[config.mk]
export PLATFORM = ihp-sg13g2
export DESIGN_NAME = sync_fifo_param
export DESIGN_NICKNAME = d
export VERILOG_FILES = /design/src/rtl/sync_fifo_param.sv
export SDC_FILE = /design/constraint.sdc
export NUM_CORES = 1
export LEC_CHECK = 0
export ABC_AREA = 1
export BUFFER_PORTS_ARGS = -buffer_cell sg13g2_buf_2
export CAP_MARGIN = 20
export CORE_UTILIZATION = 25
export DETAILED_ROUTE_END_ITERATION = 8
export GPL_TIMING_DRIVEN = 0
export SLEW_MARGIN = 15
export SYNTH_ARGS = -nofsm -noshare
export SYNTH_HDL_FRONTEND = slang
export SYNTH_SLANG_ARGS = --single-unit
[constraint.sdc]
create_clock -name clk -period 1.2 [get_ports clk]
set_input_delay 0.18 -clock clk [delete_from_list [all_inputs] [get_ports clk]]
set_output_delay 0.18 -clock clk [all_outputs]
set_load 0.02 [all_outputs]
[src/rtl/sync_fifo_param.sv]
// Parametrised single-clock FIFO with occupancy count, threshold flags, a
// read-valid strobe, sticky overflow/underflow flags and a synchronous flush.
module sync_fifo_param #(
  parameter int DATA_WIDTH = 8,
  parameter int DEPTH      = 16,
  parameter int AF_LEVEL   = 12,
  parameter int AE_LEVEL   = 4,
  localparam int CW        = $clog2(DEPTH + 1)
) (
  input  logic                  clk,
  input  logic                  rst_n,
  input  logic                  clear,
  input  logic                  writesignal,
  input  logic [DATA_WIDTH-1:0] data_in,
  input  logic                  readsignal,
  output logic [DATA_WIDTH-1:0] data_out,
  output logic                  data_valid,
  output logic                  full,
  output logic                  empty,
  output logic                  almost_full,
  output logic                  almost_empty,
  output logic [CW-1:0]         count,
  output logic                  overflow,
  output logic                  underflow
);

  localparam int PW = $clog2(DEPTH);

  logic [DATA_WIDTH-1:0] mem_r [DEPTH];
  logic [PW-1:0]         wptr_r;
  logic [PW-1:0]         rptr_r;
  logic [CW-1:0]         count_r;
  logic [DATA_WIDTH-1:0] data_out_r;
  logic                  data_valid_r;
  logic                  overflow_r;
  logic                  underflow_r;
  logic                  full_s;
  logic                  empty_s;
  logic                  wr_acc_s;
  logic                  rd_acc_s;

  // Explicit wrap so non-power-of-two depths never touch a slot >= DEPTH.
  function automatic logic [PW-1:0] ptr_inc(input logic [PW-1:0] ptr);
    logic [PW-1:0] nxt;
    if (ptr == PW'(DEPTH - 1)) begin
      nxt = '0;
    end else begin
      nxt = ptr + PW'(1);
    end
    return nxt;
  endfunction

  // Status flags and acceptance decode from the pre-edge occupancy.
  always_comb begin
    full_s   = (count_r == CW'(DEPTH));
    empty_s  = (count_r == '0);
    wr_acc_s = writesignal & (~full_s | readsignal);
    rd_acc_s = readsignal & ~empty_s;
  end

  // Storage array; deliberately not reset.
  always_ff @(posedge clk) begin
    if (wr_acc_s && !clear) begin
      mem_r[wptr_r] <= data_in;
    end
  end

  // Pointers, occupancy, read data and sticky error state.
  always_ff @(posedge clk or negedge rst_n) begin
    if (!rst_n) begin
      wptr_r       <= '0;
      rptr_r       <= '0;
      count_r      <= '0;
      data_out_r   <= '0;
      data_valid_r <= 1'b0;
      overflow_r   <= 1'b0;
      underflow_r  <= 1'b0;
    end else if (clear) begin
      wptr_r       <= '0;
      rptr_r       <= '0;
      count_r      <= '0;
      data_valid_r <= 1'b0;
      overflow_r   <= 1'b0;
      underflow_r  <= 1'b0;
    end else begin
      if (wr_acc_s) begin
        wptr_r <= ptr_inc(wptr_r);
      end
      if (rd_acc_s) begin
        rptr_r     <= ptr_inc(rptr_r);
        data_out_r <= mem_r[rptr_r];
      end
      case ({wr_acc_s, rd_acc_s})
        2'b10:   count_r <= count_r + CW'(1);
        2'b01:   count_r <= count_r - CW'(1);
        default: count_r <= count_r;
      endcase
      data_valid_r <= rd_acc_s;
      overflow_r   <= overflow_r | (writesignal & full_s & ~readsignal);
      underflow_r  <= underflow_r | (readsignal & empty_s);
    end
  end

  assign data_out     = data_out_r;
  assign data_valid   = data_valid_r;
  assign count        = count_r;
  assign overflow     = overflow_r;
  assign underflow    = underflow_r;
  assign full         = full_s;
  assign empty        = empty_s;
  assign almost_full  = (count_r >= CW'(AF_LEVEL));
  assign almost_empty = (count_r <= CW'(AE_LEVEL));

endmodule

# == Yosys cells after proc, flatten, opt, wreduce, memory -nomap -nowiden ==
# Memory sizes are Yosys's and may differ from the RTL's. A register that Yosys moved wholly into a read port is not among the register bits.
# Index checks and enable logic that the tools add are counted.
# word_totals
input_bits,13
ram_bits,128
mem_count,1
wordCells,51
out_inout_bits,20
ff_bits,16
# memory_table
name,depth,width,rd,rd_clocked_by_memory_dff,write_ports,line,text
mem_r,16,8,1,1,1,29,logic [DATA_WIDTH-1:0] mem_r [DEPTH];
# classes
order_cmp,2
reduce_logical,8
n_bitwise,12
n_addsub,4
muxes,13
eq_ne,5
# op_table
cell,n
$mux 4,6
$pmux 5 s2,1
$add 4x1->4 const B,2
$eq 4x4->1 const B,2
$add 5x1->5 const B,1
$and 1x1->1,5
$eq 5x5->1 const B,1
$ge 5x4->1 const B,1
$le 5x3->1 const B,1
$logic_not 5->1,1
$mux 1,5
$mux 5,1
$sub 5x1->5 const B,1
$not 1->1,4
$reduce_bool 2->1,2
$or 1x1->1,3
$reduce_bool 3->1,1
$eq 2x1->1 const B,1
$eq 2x2->1 const B,1
$logic_not 1->1,2
$reduce_and 2->1,1
$logic_and 1x1->1,1

# == Depth between registers and ports, before layout ==
# Gate-level depths: netlist (run 1).
# depth
word_depth,7
ltp_mapped,12
mapped_depth_nobuf,12

# == Worst setup path before layout (run 1) ==
# OpenSTA, ideal clock, no wires.
# synth_path
path_kind,reg-to-reg
from,"register count_r[0], in the netlist count[0]"
to,memory mem_r[10][7]
path_buffers,1
stages_incl_launch_ff,12
synth_period_minus_slack_ns,1.284
slack_ns,-0.084
t_arrival_ns,1.156
setup_ns,0.128
required_time_ns,1.072
cell_sequence,dfrbpq_1 -> nor2_2 -> nand2_2 -> nor2_2 -> nand2_2 -> nand2_2 -> inv_2 -> nand2_2 -> nor3_2 -> nand2_2 -> buf_4 -> o21ai_1
# synth_via
elab_chain_len,7
# synth_lines
element,line,text
start: declaration,32,logic [CW-1:0] count_r;
start signal: assignment,94,2'b10: count_r <= count_r + CW'(1);
start signal: assignment,95,2'b01: count_r <= count_r - CW'(1);
start signal: assignment,96,default: count_r <= count_r;
$eq 5x5->1,55,full_s = (count_r == CW'(DEPTH));
named net full,18,"output logic full,"
$not 1->1,57,wr_acc_s = writesignal & (~full_s | readsignal);
$or 1x1->1,57,
$and 1x1->1,57,
$logic_and 1x1->1,63,if (wr_acc_s && !clear) begin
$mux 1,63,
$mux 1 (implied by the code),64,mem_r[wptr_r] <= data_in;
end: declaration,29,
# The timed path passes the listed nets, and every way through them passes these cells.

# == Worst setup path in the final report (run 1) ==
# layout_path
from,"register count_r[2], in the netlist count[2]"
to,memory mem_r[14][5]
# layout_via
elab_chain_len,7
# layout_lines
element,line
$eq 5x5->1,55
$not 1->1,57
$or 1x1->1,57
$and 1x1->1,57
$logic_and 1x1->1,63
$mux 1,63
$mux 1 (implied by the code),64
# Every way passes these cells.

==> impl_metrics.env, run 1 <==
export IMPL_timing_critical_path_fanout_max=5
export IMPL_antennaDiodeCount=0
export IMPL_boundaryPins=33
export IMPL_first_global_vias=6985
export IMPL_metal3_length_um=15300
export IMPL_cts_path_max_buffers=3
export IMPL_number_of_warnings_printed_during_yosys_synthesis=1
export IMPL_metal2_usage=0.164
export IMPL_clkTransAtPathRegs_ps=30
export IMPL_final_period_minus_worst_setup_slack_ps=1350
export IMPL_fmax_mhz=741
export IMPL_metal4_wirelength_um=2700
export IMPL_die_area_um2=69300
export IMPL_clock_tree_htree_level_count=5
export IMPL_endpoint_of_the_worst_slack_reg_to_reg_timing_path="mem_r[14][5]"
export IMPL_synthDominantCellAreaShare=0.572
export IMPL_layout_area_overhead_vs_synth_pct=45.6
export IMPL_setup_viol=141
export IMPL_metal3_usage=0.105
export IMPL_relative_slew_slack=0.859
export IMPL_synth_area_um2=13000
export IMPL_tritoncts_num_buffers=49
export IMPL_number_of_rows_in_the_core_area=60
export IMPL_timing_max_transition_violations_final=0
export IMPL_final_setup_worst_slack_ps=-149
export IMPL_setup_reg_to_reg_worst_slack_ps=-150
export IMPL_critPathArrivalTime_ps=1580
export IMPL_layout_cells_most_common="sg13g2_nand2_1"
export IMPL_startpoint_of_the_worst_register_to_register_path="count[2]"
export IMPL_clock_latency_ps=380
export IMPL_hold_class="input pin to asynchronous set/reset pin"
export IMPL_gpl_final_weighted_congestion=0.455
export IMPL_first_pass_grt_wire_length_um=51600
export IMPL_violations_in_the_final_reports="max-fanout violations, negative setup slack"
export IMPL_die_width_um=263
export IMPL_numClockSinks=152
export IMPL_mostFrequentLayoutCells="159 x sg13g2_nand2_1, 157 x sg13g2_o21ai_1, 145 x sg13g2_dfrbpq_1, 128 x sg13g2_tiehi, 90 x sg13g2_buf_8"
export IMPL_power_leakage_nw=2200
export IMPL_floorplan_initialDensity=0.252
export IMPL_n_tap_cell=0
export IMPL_total_count_of_hold_check_failures_in_the_final_report=0
export IMPL_synth_seq_area_share=0.572
export IMPL_yosys_register_bits=152
export IMPL_coreArea_um2=51700
export IMPL_drt_first_pass_iters=5
export IMPL_status="finished, violations left"
export IMPL_postRouteWirelength_um=35600
export IMPL_global_route_peak_usage_layer="Metal2"
export IMPL_place_port_buffers=32
export IMPL_worst_ep_required_time_ps=1430
export IMPL_clock_root_buffer="sg13g2_buf_8"
export IMPL_period_share=1.12
export IMPL_drc=0
export IMPL_setup_total_negative_slack_ps=-12510
export IMPL_drt_vias_per_instance=6.13
export IMPL_ir_drop_uv=27500
export IMPL_placed_area_um2=14600
export IMPL_clock_tree_from_tritoncts="built"
export IMPL_via_count=7174
export IMPL_synth_area_leaders="sg13g2_dfrbpq_1 57%, sg13g2_nand2_1 11%, sg13g2_o21ai_1 11%"
export IMPL_worstMarginPinSlew_ps=353
export IMPL_fraction_of_layout_cells_with_a_size_suffix_above_1=0.249
export IMPL_synth_cell_type_count=24
export IMPL_drv_max_cap_violation_count=0
export IMPL_critical_path_class="register to register"
export IMPL_antenna_found_initial=0
export IMPL_globalRoute_totalOverflow=0
export IMPL_routedWlPerCell_um=30.4
export IMPL_grt_start_max_net_pins=17
export IMPL_nNetsFinal=1178
export IMPL_initialDrtViolationCount=542
export IMPL_post_route_util=0.367
export IMPL_power_per_cell_area_nw_per_um2=910
export IMPL_metal4_usage=0.00466
export IMPL_timing_critical_path_from_type="register"
export IMPL_worstRegToRegCells=14
export IMPL_dp_hpwl_um=24600
export IMPL_worst_slack_placed_ps=-963
export IMPL_total_global_routing_track_utilization=0.0667
export IMPL_unrepaired_setup_endpoints_after_global_routing="yes"
export IMPL_stdcell_area_um2=19000
export IMPL_clock_skew_final_ps=8.20
export IMPL_synth_top_cell_by_area="sg13g2_dfrbpq_1"
export IMPL_routedLengthmetal2_um=17400
export IMPL_avgSynthCellArea_um2=16.1
export IMPL_fanout_violations=1
export IMPL_synthCells=808
export IMPL_post_drt_antenna_nets=0
export IMPL_end_kind="register"
export IMPL_floorplan_die_height_um=263
==> repair_timing <==
item                                   CTS  global route
resized for setup                      203            98
pin swaps                               27            34
setup endpoints to repair              146           150
hold buffers                             2             0
setup buffers                           75            30
endpoints found under the hold margin    2             0
==> layer usage <==
metal | part of all wire | vias up
Metal5 | 0.0036 | -
Metal4 | 0.076 | 12
Metal1 | - | 3442
Metal2 | 0.49 | 3372
Metal3 | 0.43 | 348
==> critical path, cell delays in order, from the launching register on <==
cell and delay (ps):
sg13g2_dfrbpq_2 190, sg13g2_nor2_2 40, sg13g2_nand2_2 40, sg13g2_nor2_2 40
sg13g2_nand2_2 50, sg13g2_nand2_2 60, sg13g2_inv_2 30, sg13g2_nand2_2 90
sg13g2_buf_1 110, sg13g2_nor3_2 90, sg13g2_buf_8 110, sg13g2_nand2_2 80
sg13g2_buf_8 110, sg13g2_buf_8 70, sg13g2_o21ai_1 90
==> flip-flops by register name, summed over array words and instances (netlist names) <==
| register | count |
|---|---|
| underflow | 1 |
| count | 5 |
| mem_r | 128 |
| data_out | 8 |
| rptr_r | 4 |
| overflow | 1 |
| data_valid | 1 |
| wptr_r | 4 |
==> logic make-up after synthesis <==
| kind of cell | after synthesis | synth area share |
|---|---|---|
| AND/OR/NAND/NOR | 365 | 0.227 |
| AO/OA/AOI/OAI | 206 | 0.151 |
| flip-flops | 152 | 0.572 |
| buffers and inverters | 83 | 0.0485 |
| multiplexers | 1 | 0.00139 |
| other | 1 | 0.000557 |
==> where the power goes <==
group,switching (mW),total [mW],internal [mW]
Combinational,2.02,3.59,1.57
Clock,1.78,5.75,3.97
Sequential,0.231,7.91,7.68
Total,4.03,17.3,13.2
==> cells in the mapped netlist <==
cell and number:
sg13g2_a21o_1 3, sg13g2_a21oi_1 29, sg13g2_a221oi_1 14, sg13g2_a22oi_1 3, sg13g2_buf_1 24, sg13g2_buf_2 16, sg13g2_buf_4 8, sg13g2_dfrbpq_1 152
sg13g2_inv_1 32, sg13g2_inv_2 3, sg13g2_mux2_1 1, sg13g2_nand2_1 197, sg13g2_nand2_2 22, sg13g2_nand2b_1 36, sg13g2_nand3_1 57, sg13g2_nand3b_1 1
sg13g2_nand4_1 2, sg13g2_nor2_1 34, sg13g2_nor2_2 5, sg13g2_nor2b_1 2, sg13g2_nor3_1 7, sg13g2_nor3_2 2, sg13g2_o21ai_1 157, sg13g2_tiehi 1
==> worst max path at each step <==
stage	slack (ps)	startpoint	endpoint	cells past startpoint
6_report	-150	count[2]	mem_r[14][5]	14
5_1_grt	-240	count[1]	mem_r[10][5]	14
4_1_cts	-170	rptr_r[1]	data_out[5]	13
3_5_place_dp	-960	rptr_r[1]	data_out[5]	13
3_3_place_gp	-420	rptr_r[1]	data_out[0]	8
2_1_floorplan	-30	count[0]	mem_r[10][7]	12
==> cell type report <==
type | count | area, um^2
Buffer | 45 | 816
Clock buffer | 49 | 1500
Clock inverter | 8 | 43.5
Fill cell | 3192 | 32700
Inverter | 35 | 238
Multi-Input combinational cell | 572 | 5160
Sequential cell | 152 | 7460
Tie cell | 128 | 929
Timing Repair Buffer | 182 | 2820
==> metrics by stage <==
| stage | hold slack, ps | cells | power, mW |
|---|---|---|---|
| after global routing | 7.80 | 1171 | 17.8 |
| after global placement | 275 | 967 | 10.3 |
| after detailed placement | 279 | 1016 | 10.4 |
| after CTS | 9.62 | 1149 | 16.8 |
| after floorplan | 236 | 935 | 9.37 |
| final | 33.0 | 1171 | 17.3 |
Power figures use the tool's default switching activity.
==> run 2: changes to the inputs <==
==> constraint.sdc (replaced) <==
create_clock -name clk -period 1.2 [get_ports clk]
set_input_delay 0 -clock clk [delete_from_list [all_inputs] [get_ports clk]]
set_output_delay 0 -clock clk [all_outputs]
set_load 0.02 [all_outputs]
==> run 2 against run 1 <==
Net effect: hold slack lost 37 ps; critical endpoint is now data_out[3]; the run ends with negative hold slack, max-fanout violations, negative setup slack unresolved; register-to-register slack is essentially flat; combinational power grew 1%; clock power is essentially flat; non-clock buffer count grew 10; design area grew 0.91%; critical path type unchanged; global-route usage is essentially flat; final cell count grew 0.85%; via count grew 0.42%; routed wire length grew 0.75%; flip-flop and latch count is the same; largest cell class unchanged; die area is the same.
==> impl_metrics.env, run 2 (synthesis results as in run 1) <==
export IMPL_critPathArrivalTime_ps=1610
export IMPL_post_drt_antenna_nets=0
export IMPL_final_fill_count=3198
export IMPL_setup_reg_to_reg_worst_slack_ps=-150
export IMPL_final_period_minus_worst_setup_slack_ps=1350
export IMPL_routedLengthmetal2_um=17600
export IMPL_largest_register_ffs=128
export IMPL_die_area_um2=69300
export IMPL_total_count_of_hold_check_failures_in_the_final_report=2
export IMPL_coreArea_um2=51700
export IMPL_final_setup_worst_slack_ps=-153
export IMPL_floorplan_initialDensity=0.252
export IMPL_gpl_final_weighted_congestion=0.455
export IMPL_period_share=1.13
export IMPL_boundaryPins=33
export IMPL_timing_critical_path_from_type="register"
export IMPL_clkTransAtPathRegs_ps=30
export IMPL_unrepaired_setup_endpoints_after_global_routing="yes"
export IMPL_dp_hpwl_um=24600
export IMPL_timing_critical_path_fanout_max=8
export IMPL_relative_slew_slack=0.843
export IMPL_worstMarginPinSlew_ps=394
export IMPL_metal4_wirelength_um=2820
export IMPL_fanout_violations=1
export IMPL_clock_tree_htree_level_count=5
export IMPL_numClockSinks=152
export IMPL_antenna_found_initial=0
export IMPL_timing_max_transition_violations_final=0
export IMPL_initialDrtViolationCount=552
export IMPL_clock_latency_ps=380
export IMPL_switching_portion_of_total_power=0.234
export IMPL_total_global_routing_track_utilization=0.0669
export IMPL_tritoncts_num_buffers=49
export IMPL_setup_viol=137
export IMPL_fraction_of_layout_cells_with_a_size_suffix_above_1=0.251
export IMPL_grt_start_max_net_pins=17
export IMPL_min_from="data_in[7]"
export IMPL_fmax_mhz=739
export IMPL_violations_in_the_final_reports="negative hold slack, max-fanout violations, negative setup slack"
export IMPL_first_global_vias=7023
export IMPL_routedWlPerCell_um=30.4
export IMPL_hold_class="input pin to register"
export IMPL_via_count=7204
export IMPL_drv_max_cap_violation_count=0
export IMPL_floorplan_die_height_um=263
export IMPL_place_port_buffers=32
export IMPL_layout_area_overhead_vs_synth_pct=46.9
export IMPL_power_report_internal_total_mw=13.3
export IMPL_p_comb_frac=0.211
export IMPL_nNetsFinal=1188
export IMPL_drt_first_pass_iters=5
export IMPL_p_sw_mw=4.05
export IMPL_p_total_mw=17.3
export IMPL_status="finished, violations left"
export IMPL_clock_skew_final_ps=9.99
export IMPL_startpoint_of_the_worst_register_to_register_path="rptr_r[1]"
export IMPL_globalRoute_totalOverflow=0
export IMPL_die_width_um=263
export IMPL_mostFrequentLayoutCells="157 x sg13g2_o21ai_1, 156 x sg13g2_nand2_1, 145 x sg13g2_dfrbpq_1, 128 x sg13g2_tiehi, 88 x sg13g2_buf_8"
export IMPL_drc=0
export IMPL_metal3_length_um=15300
export IMPL_cts_path_max_buffers=3
export IMPL_first_pass_grt_wire_length_um=51800
export IMPL_registers_top_by_ff_count="mem_r"
export IMPL_seq_area_um2=7460
export IMPL_multi_input_comb_area_um2=5170
export IMPL_antennaDiodeCount=0
export IMPL_critical_path_class="register to register"
export IMPL_drt_vias_per_instance=6.10
export IMPL_p_seq_frac=0.457
export IMPL_number_of_rows_in_the_core_area=60
export IMPL_worst_ep_required_time_ps=1450
export IMPL_layout_cells_most_common="sg13g2_o21ai_1"
export IMPL_n_tap_cell=0
export IMPL_end_kind="register"
export IMPL_postRouteWirelength_um=35900
export IMPL_power_per_cell_area_nw_per_um2=904
export IMPL_clock_root_buffer="sg13g2_buf_8"
export IMPL_ir_drop_uv=26200
export IMPL_worstSetupStartpoint="rptr_r[1]"
export IMPL_power_leakage_nw=2190
export IMPL_p_clk_frac=0.332
export IMPL_clock_tree_from_tritoncts="built"
export IMPL_holdWs_ps=-4.27
## run 2: metal layers
layer	global-route usage	share of wire	up-vias
Metal5	0	0.0034	-
Metal4	0.00466	0.079	13
Metal3	0.105	0.43	352
Metal2	0.164	0.49	3372
Metal1	-	-	3467
## run 2: cell type report
class,count,share of cell area
Buffer,45,0.0417
Inverter,35,0.0125
Tie cell,128,0.0485
Clock inverter,8,0.00228
Multi-Input combinational cell,572,0.270
Timing Repair Buffer,192,0.157
Clock buffer,49,0.0786
Sequential cell,152,0.390
## run 2: power groups by stage
stage / sequential [mW] / combinational, mW / clock, mW
2_1_floorplan: 7.99 / 1.38 / 0
3_3_place_gp: 7.94 / 2.34 / 0
3_5_place_dp: 7.95 / 2.46 / 0
4_1_cts: 7.89 / 3.03 / 5.77
5_1_grt: 7.95 / 3.90 / 6.03
6_report: 7.91 / 3.64 / 5.75
## run 2: worst max-delay path: stages, from the launching register on
cell and delay (ps):
sg13g2_dfrbpq_2 250, sg13g2_buf_8 110, sg13g2_nand2_2 50, sg13g2_inv_4 50, sg13g2_buf_8 90, sg13g2_buf_16 80
sg13g2_a221oi_1 190, sg13g2_o21ai_1 150, sg13g2_nand3_1 100, sg13g2_nand2_2 90, sg13g2_nand2_2 40, sg13g2_nand2_1 40
## run 2: through the flow
stage | area (um^2) | instances | worst slack (ps) | TNS, ps | util
floorplan | 14000 | 935 | -30.2 | -1010 | -
global placement | 14300 | 967 | -419 | -28700 | 0.276
detailed placement | 14600 | 1016 | -963 | -48040 | 0.283
CTS | 18300 | 1154 | -174 | -6550 | 0.353
global route | 19100 | 1181 | -237 | -22730 | 0.370
finish | 19100 | 1181 | -153 | -10710 | 0.370
## run 2: worst paths after layout
kind / to / cells past startpoint
max in group asynchronous: wptr_r[0] / 4
min: mem_r[3][7] / 3
max: data_out[3] / 11
min in group asynchronous: data_out[6] / 2
max reg2reg: data_out[3] / 11
min reg2reg: mem_r[1][6] / 2
## run 2: repair_timing
item | CTS | global route
setup endpoints to repair | 145 | 147
pin swaps | 27 | 35
endpoints found under the hold margin | 30 | 0
setup buffers | 74 | 36
hold buffers | 8 | 0
gates resized for setup | 197 | 110
==> run 3: changes to the inputs <==
--- a/config.mk
+++ b/config.mk
@@ -8,9 +8,10 @@
 export ABC_AREA = 1
 export BUFFER_PORTS_ARGS = -buffer_cell sg13g2_buf_2
 export CAP_MARGIN = 20
-export CORE_UTILIZATION = 25
+export CORE_UTILIZATION = 45
 export DETAILED_ROUTE_END_ITERATION = 8
-export GPL_TIMING_DRIVEN = 0
+export GPL_TIMING_DRIVEN = 1
+export PLACE_DENSITY = 0.66
 export SLEW_MARGIN = 15
 export SYNTH_ARGS = -nofsm -noshare
 export SYNTH_HDL_FRONTEND = slang
==> run 3 against run 2 <==
Net effect: the run ends with max-fanout violations, negative setup slack unresolved; clock power is essentially flat; flip-flop and latch count is the same; via count shrank 9.4%; design area shrank 6.6%; clock-buffer cell count is the same; sequential power is essentially flat; hold slack gained 58 ps; die area shrank 39%; combinational power shrank 26%; critical path type unchanged; highest routed layer unchanged.
==> impl_metrics.env, run 3 (synthesis results as in run 1) <==
export IMPL_period_share=1.09
export IMPL_total_global_routing_track_utilization=0.0914
export IMPL_slowest_stage="sg13g2_dfrbpq_2"
export IMPL_registers_top_by_ff_count="mem_r"
export IMPL_dp_hpwl_um=20600
export IMPL_antennaDiodeCount=0
export IMPL_n_tap_cell=0
export IMPL_floorplan_die_height_um=205
export IMPL_number_of_rows_in_the_core_area=44
export IMPL_setup_viol=119
export IMPL_place_inst=1059
export IMPL_floorplan_initialDensity=0.462
export IMPL_drc=0
export IMPL_drt_first_pass_iters=5
export IMPL_globalRoute_totalOverflow=0
export IMPL_mostFrequentLayoutCells="159 x sg13g2_nand2_1, 157 x sg13g2_o21ai_1, 145 x sg13g2_dfrbpq_1, 128 x sg13g2_tiehi, 89 x sg13g2_buf_1"
export IMPL_status="finished, violations left"
export IMPL_final_fill_count=1447
export IMPL_critPathArrivalTime_ps=1550
export IMPL_clock_root_buffer="sg13g2_buf_8"
export IMPL_layout_area_overhead_vs_synth_pct=37.3
export IMPL_gpl_final_weighted_congestion=0.481
export IMPL_worst_hold_path_endpoint="count[3]"
export IMPL_timing_max_transition_violations_final=0
export IMPL_postRouteWirelength_um=28400
export IMPL_routedWlPerCell_um=24.5
export IMPL_endpoint_of_the_worst_slack_reg_to_reg_timing_path="overflow"
export IMPL_power_leakage_nw=771
export IMPL_end_kind="register"
export IMPL_crit_path_cell_trace="nor2_2, nand2_2, nor2_2, nand2_2, buf_2, buf_1, buf_1, buf_1, buf_1, buf_1, buf_1, buf_1, inv_2, a21oi_2, nor2_2"
export IMPL_layout_cells_most_common="sg13g2_nand2_1"
export IMPL_numClockSinks=152
export IMPL_violations_in_the_final_reports="max-fanout violations, negative setup slack"
export IMPL_via_count=6529
export IMPL_first_pass_grt_wire_length_um=44000
export IMPL_fmax_mhz=765
export IMPL_coreArea_um2=28200
export IMPL_post_drt_antenna_nets=0
export IMPL_holdPathStages=6
export IMPL_total_count_of_hold_check_failures_in_the_final_report=0
export IMPL_critical_path_buf_inv_count=9
export IMPL_drt_vias_per_instance=5.63
export IMPL_clkTransAtPathRegs_ps=30
export IMPL_fanout_violations=1
export IMPL_slowest_delay_ps=190
export IMPL_clock_tree_from_tritoncts="built"
export IMPL_critical_path_class="register to register"
export IMPL_worstMarginPinSlew_ps=264
export IMPL_clock_latency_ps=370
export IMPL_first_global_vias=6680
export IMPL_relative_slew_slack=0.895
export IMPL_drv_max_cap_violation_count=0
export IMPL_initialDrtViolationCount=311
export IMPL_critPathTopFamily="buffers and inverters"
export IMPL_final_setup_worst_slack_ps=-107
export IMPL_tritoncts_num_buffers=49
export IMPL_antenna_found_initial=0
export IMPL_min_from="readsignal"
export IMPL_hold_class="input pin to register"
export IMPL_worstRegToRegCells=15
export IMPL_setup_reg_to_reg_worst_slack_ps=-110
export IMPL_unrepaired_setup_endpoints_after_global_routing="yes"
export IMPL_startpoint_of_the_worst_register_to_register_path="count[2]"
export IMPL_fin_cells=1160
export IMPL_ir_drop_uv=45500
export IMPL_clock_tree_htree_level_count=5
export IMPL_nNetsFinal=1167
export IMPL_seq_area_um2=7460
export IMPL_cts_path_max_buffers=3
export IMPL_multi_input_comb_area_um2=5110
export IMPL_fraction_of_layout_cells_with_a_size_suffix_above_1=0.216
export IMPL_worst_ep_required_time_ps=1450
export IMPL_die_width_um=205
export IMPL_place_port_buffers=32
export IMPL_largest_register_ffs=128
export IMPL_boundaryPins=33
export IMPL_die_area_um2=42100
export IMPL_clock_skew_final_ps=8.48
export IMPL_timing_critical_path_from_type="register"
export IMPL_p_total_mw=16.4
export IMPL_grt_start_max_net_pins=17
export IMPL_final_period_minus_worst_setup_slack_ps=1310
export IMPL_power_per_cell_area_nw_per_um2=916
export IMPL_timing_critical_path_fanout_max=2
export IMPL_timing_critical_path_mode_cell="sg13g2_buf_1"
-- run 3: cell count changes in the layout (fill, tap and decap cells not counted), sizes merged --
cell         change
buf             -28
dlygate4sd3      +7
-- run 3: stage by stage --
stage	cell area [um^2]	util	hold WS (ps)	setup TNS (ps)	setup slack (ps)
finish	17900	0.634	53.8	-4750	-107
global route	17900	0.634	46.2	-16730	-197
CTS	17200	0.611	24.7	-1040	-53.0
detailed placement	15200	0.538	161	-489	-37.5
global placement	15200	0.538	165	-170	-30.7
floorplan	14000	-	55.9	-1010	-30.2
-- run 3: worst max path at each step --
stage	startpoint	end	slack (ps)	depth (start not counted)
floorplan	count[0]	mem_r[10][7]	-30	12
global placement	count[4]	mem_r[3][5]	-30	11
detailed placement	rptr_r[1]	data_out[7]	-40	11
CTS	count[2]	mem_r[3][5]	-50	12
global route	count[0]	overflow	-200	15
finish	count[2]	overflow	-110	15
-- run 3: final cells by class --
cell class / count / area share
clock buffers: 49 / 0.0841
clock inverters: 8 / 0.00244
inverters: 35 / 0.0117
multi-input cells: 572 / 0.286
flip-flops and latches: 152 / 0.417
tie cells: 128 / 0.0520
repair buffers: 216 / 0.147
-- run 3: worst register-to-register path, stage by stage (launching register included) --
cell	delay, ps
sg13g2_dfrbpq_2	190
sg13g2_nor2_2	70
sg13g2_nand2_2	70
sg13g2_nor2_2	80
sg13g2_nand2_2	80
sg13g2_buf_2	90
sg13g2_buf_1	60
sg13g2_buf_1	60
sg13g2_buf_1	60
sg13g2_buf_1	70
sg13g2_buf_1	70
sg13g2_buf_1	70
sg13g2_buf_1	70
sg13g2_inv_2	30
sg13g2_a21oi_2	50
sg13g2_nor2_2	60
-- run 3: timing repair --
action                                 in CTS  in global routing
resized for setup                          17                109
setup buffers                              20                 15
hold buffers                               15                  0
setup endpoints to repair                  79                144
pin swaps                                   2                 13
endpoints found under the hold margin      45                  0
-- run 3: report_power, final --
group | switching, mW | total (mW) | internal (mW)
combinational | 1.55 | 2.71 | 1.16
clock | 1.77 | 5.74 | 3.97
sequential | 0.247 | 7.93 | 7.68
total | 3.57 | 16.4 | 12.8
-- run 3: per-layer routing --
metal | part of all wire | routed length, um | vias to the layer above | track usage
Metal1 | - | - | 3406 | -
Metal2 | 0.51 | 14400 | 2963 | 0.217
Metal3 | 0.46 | 12900 | 153 | 0.152
Metal4 | 0.035 | 1000 | 7 | 0.00328
Metal5 | 0.0016 | 45 | - | 0
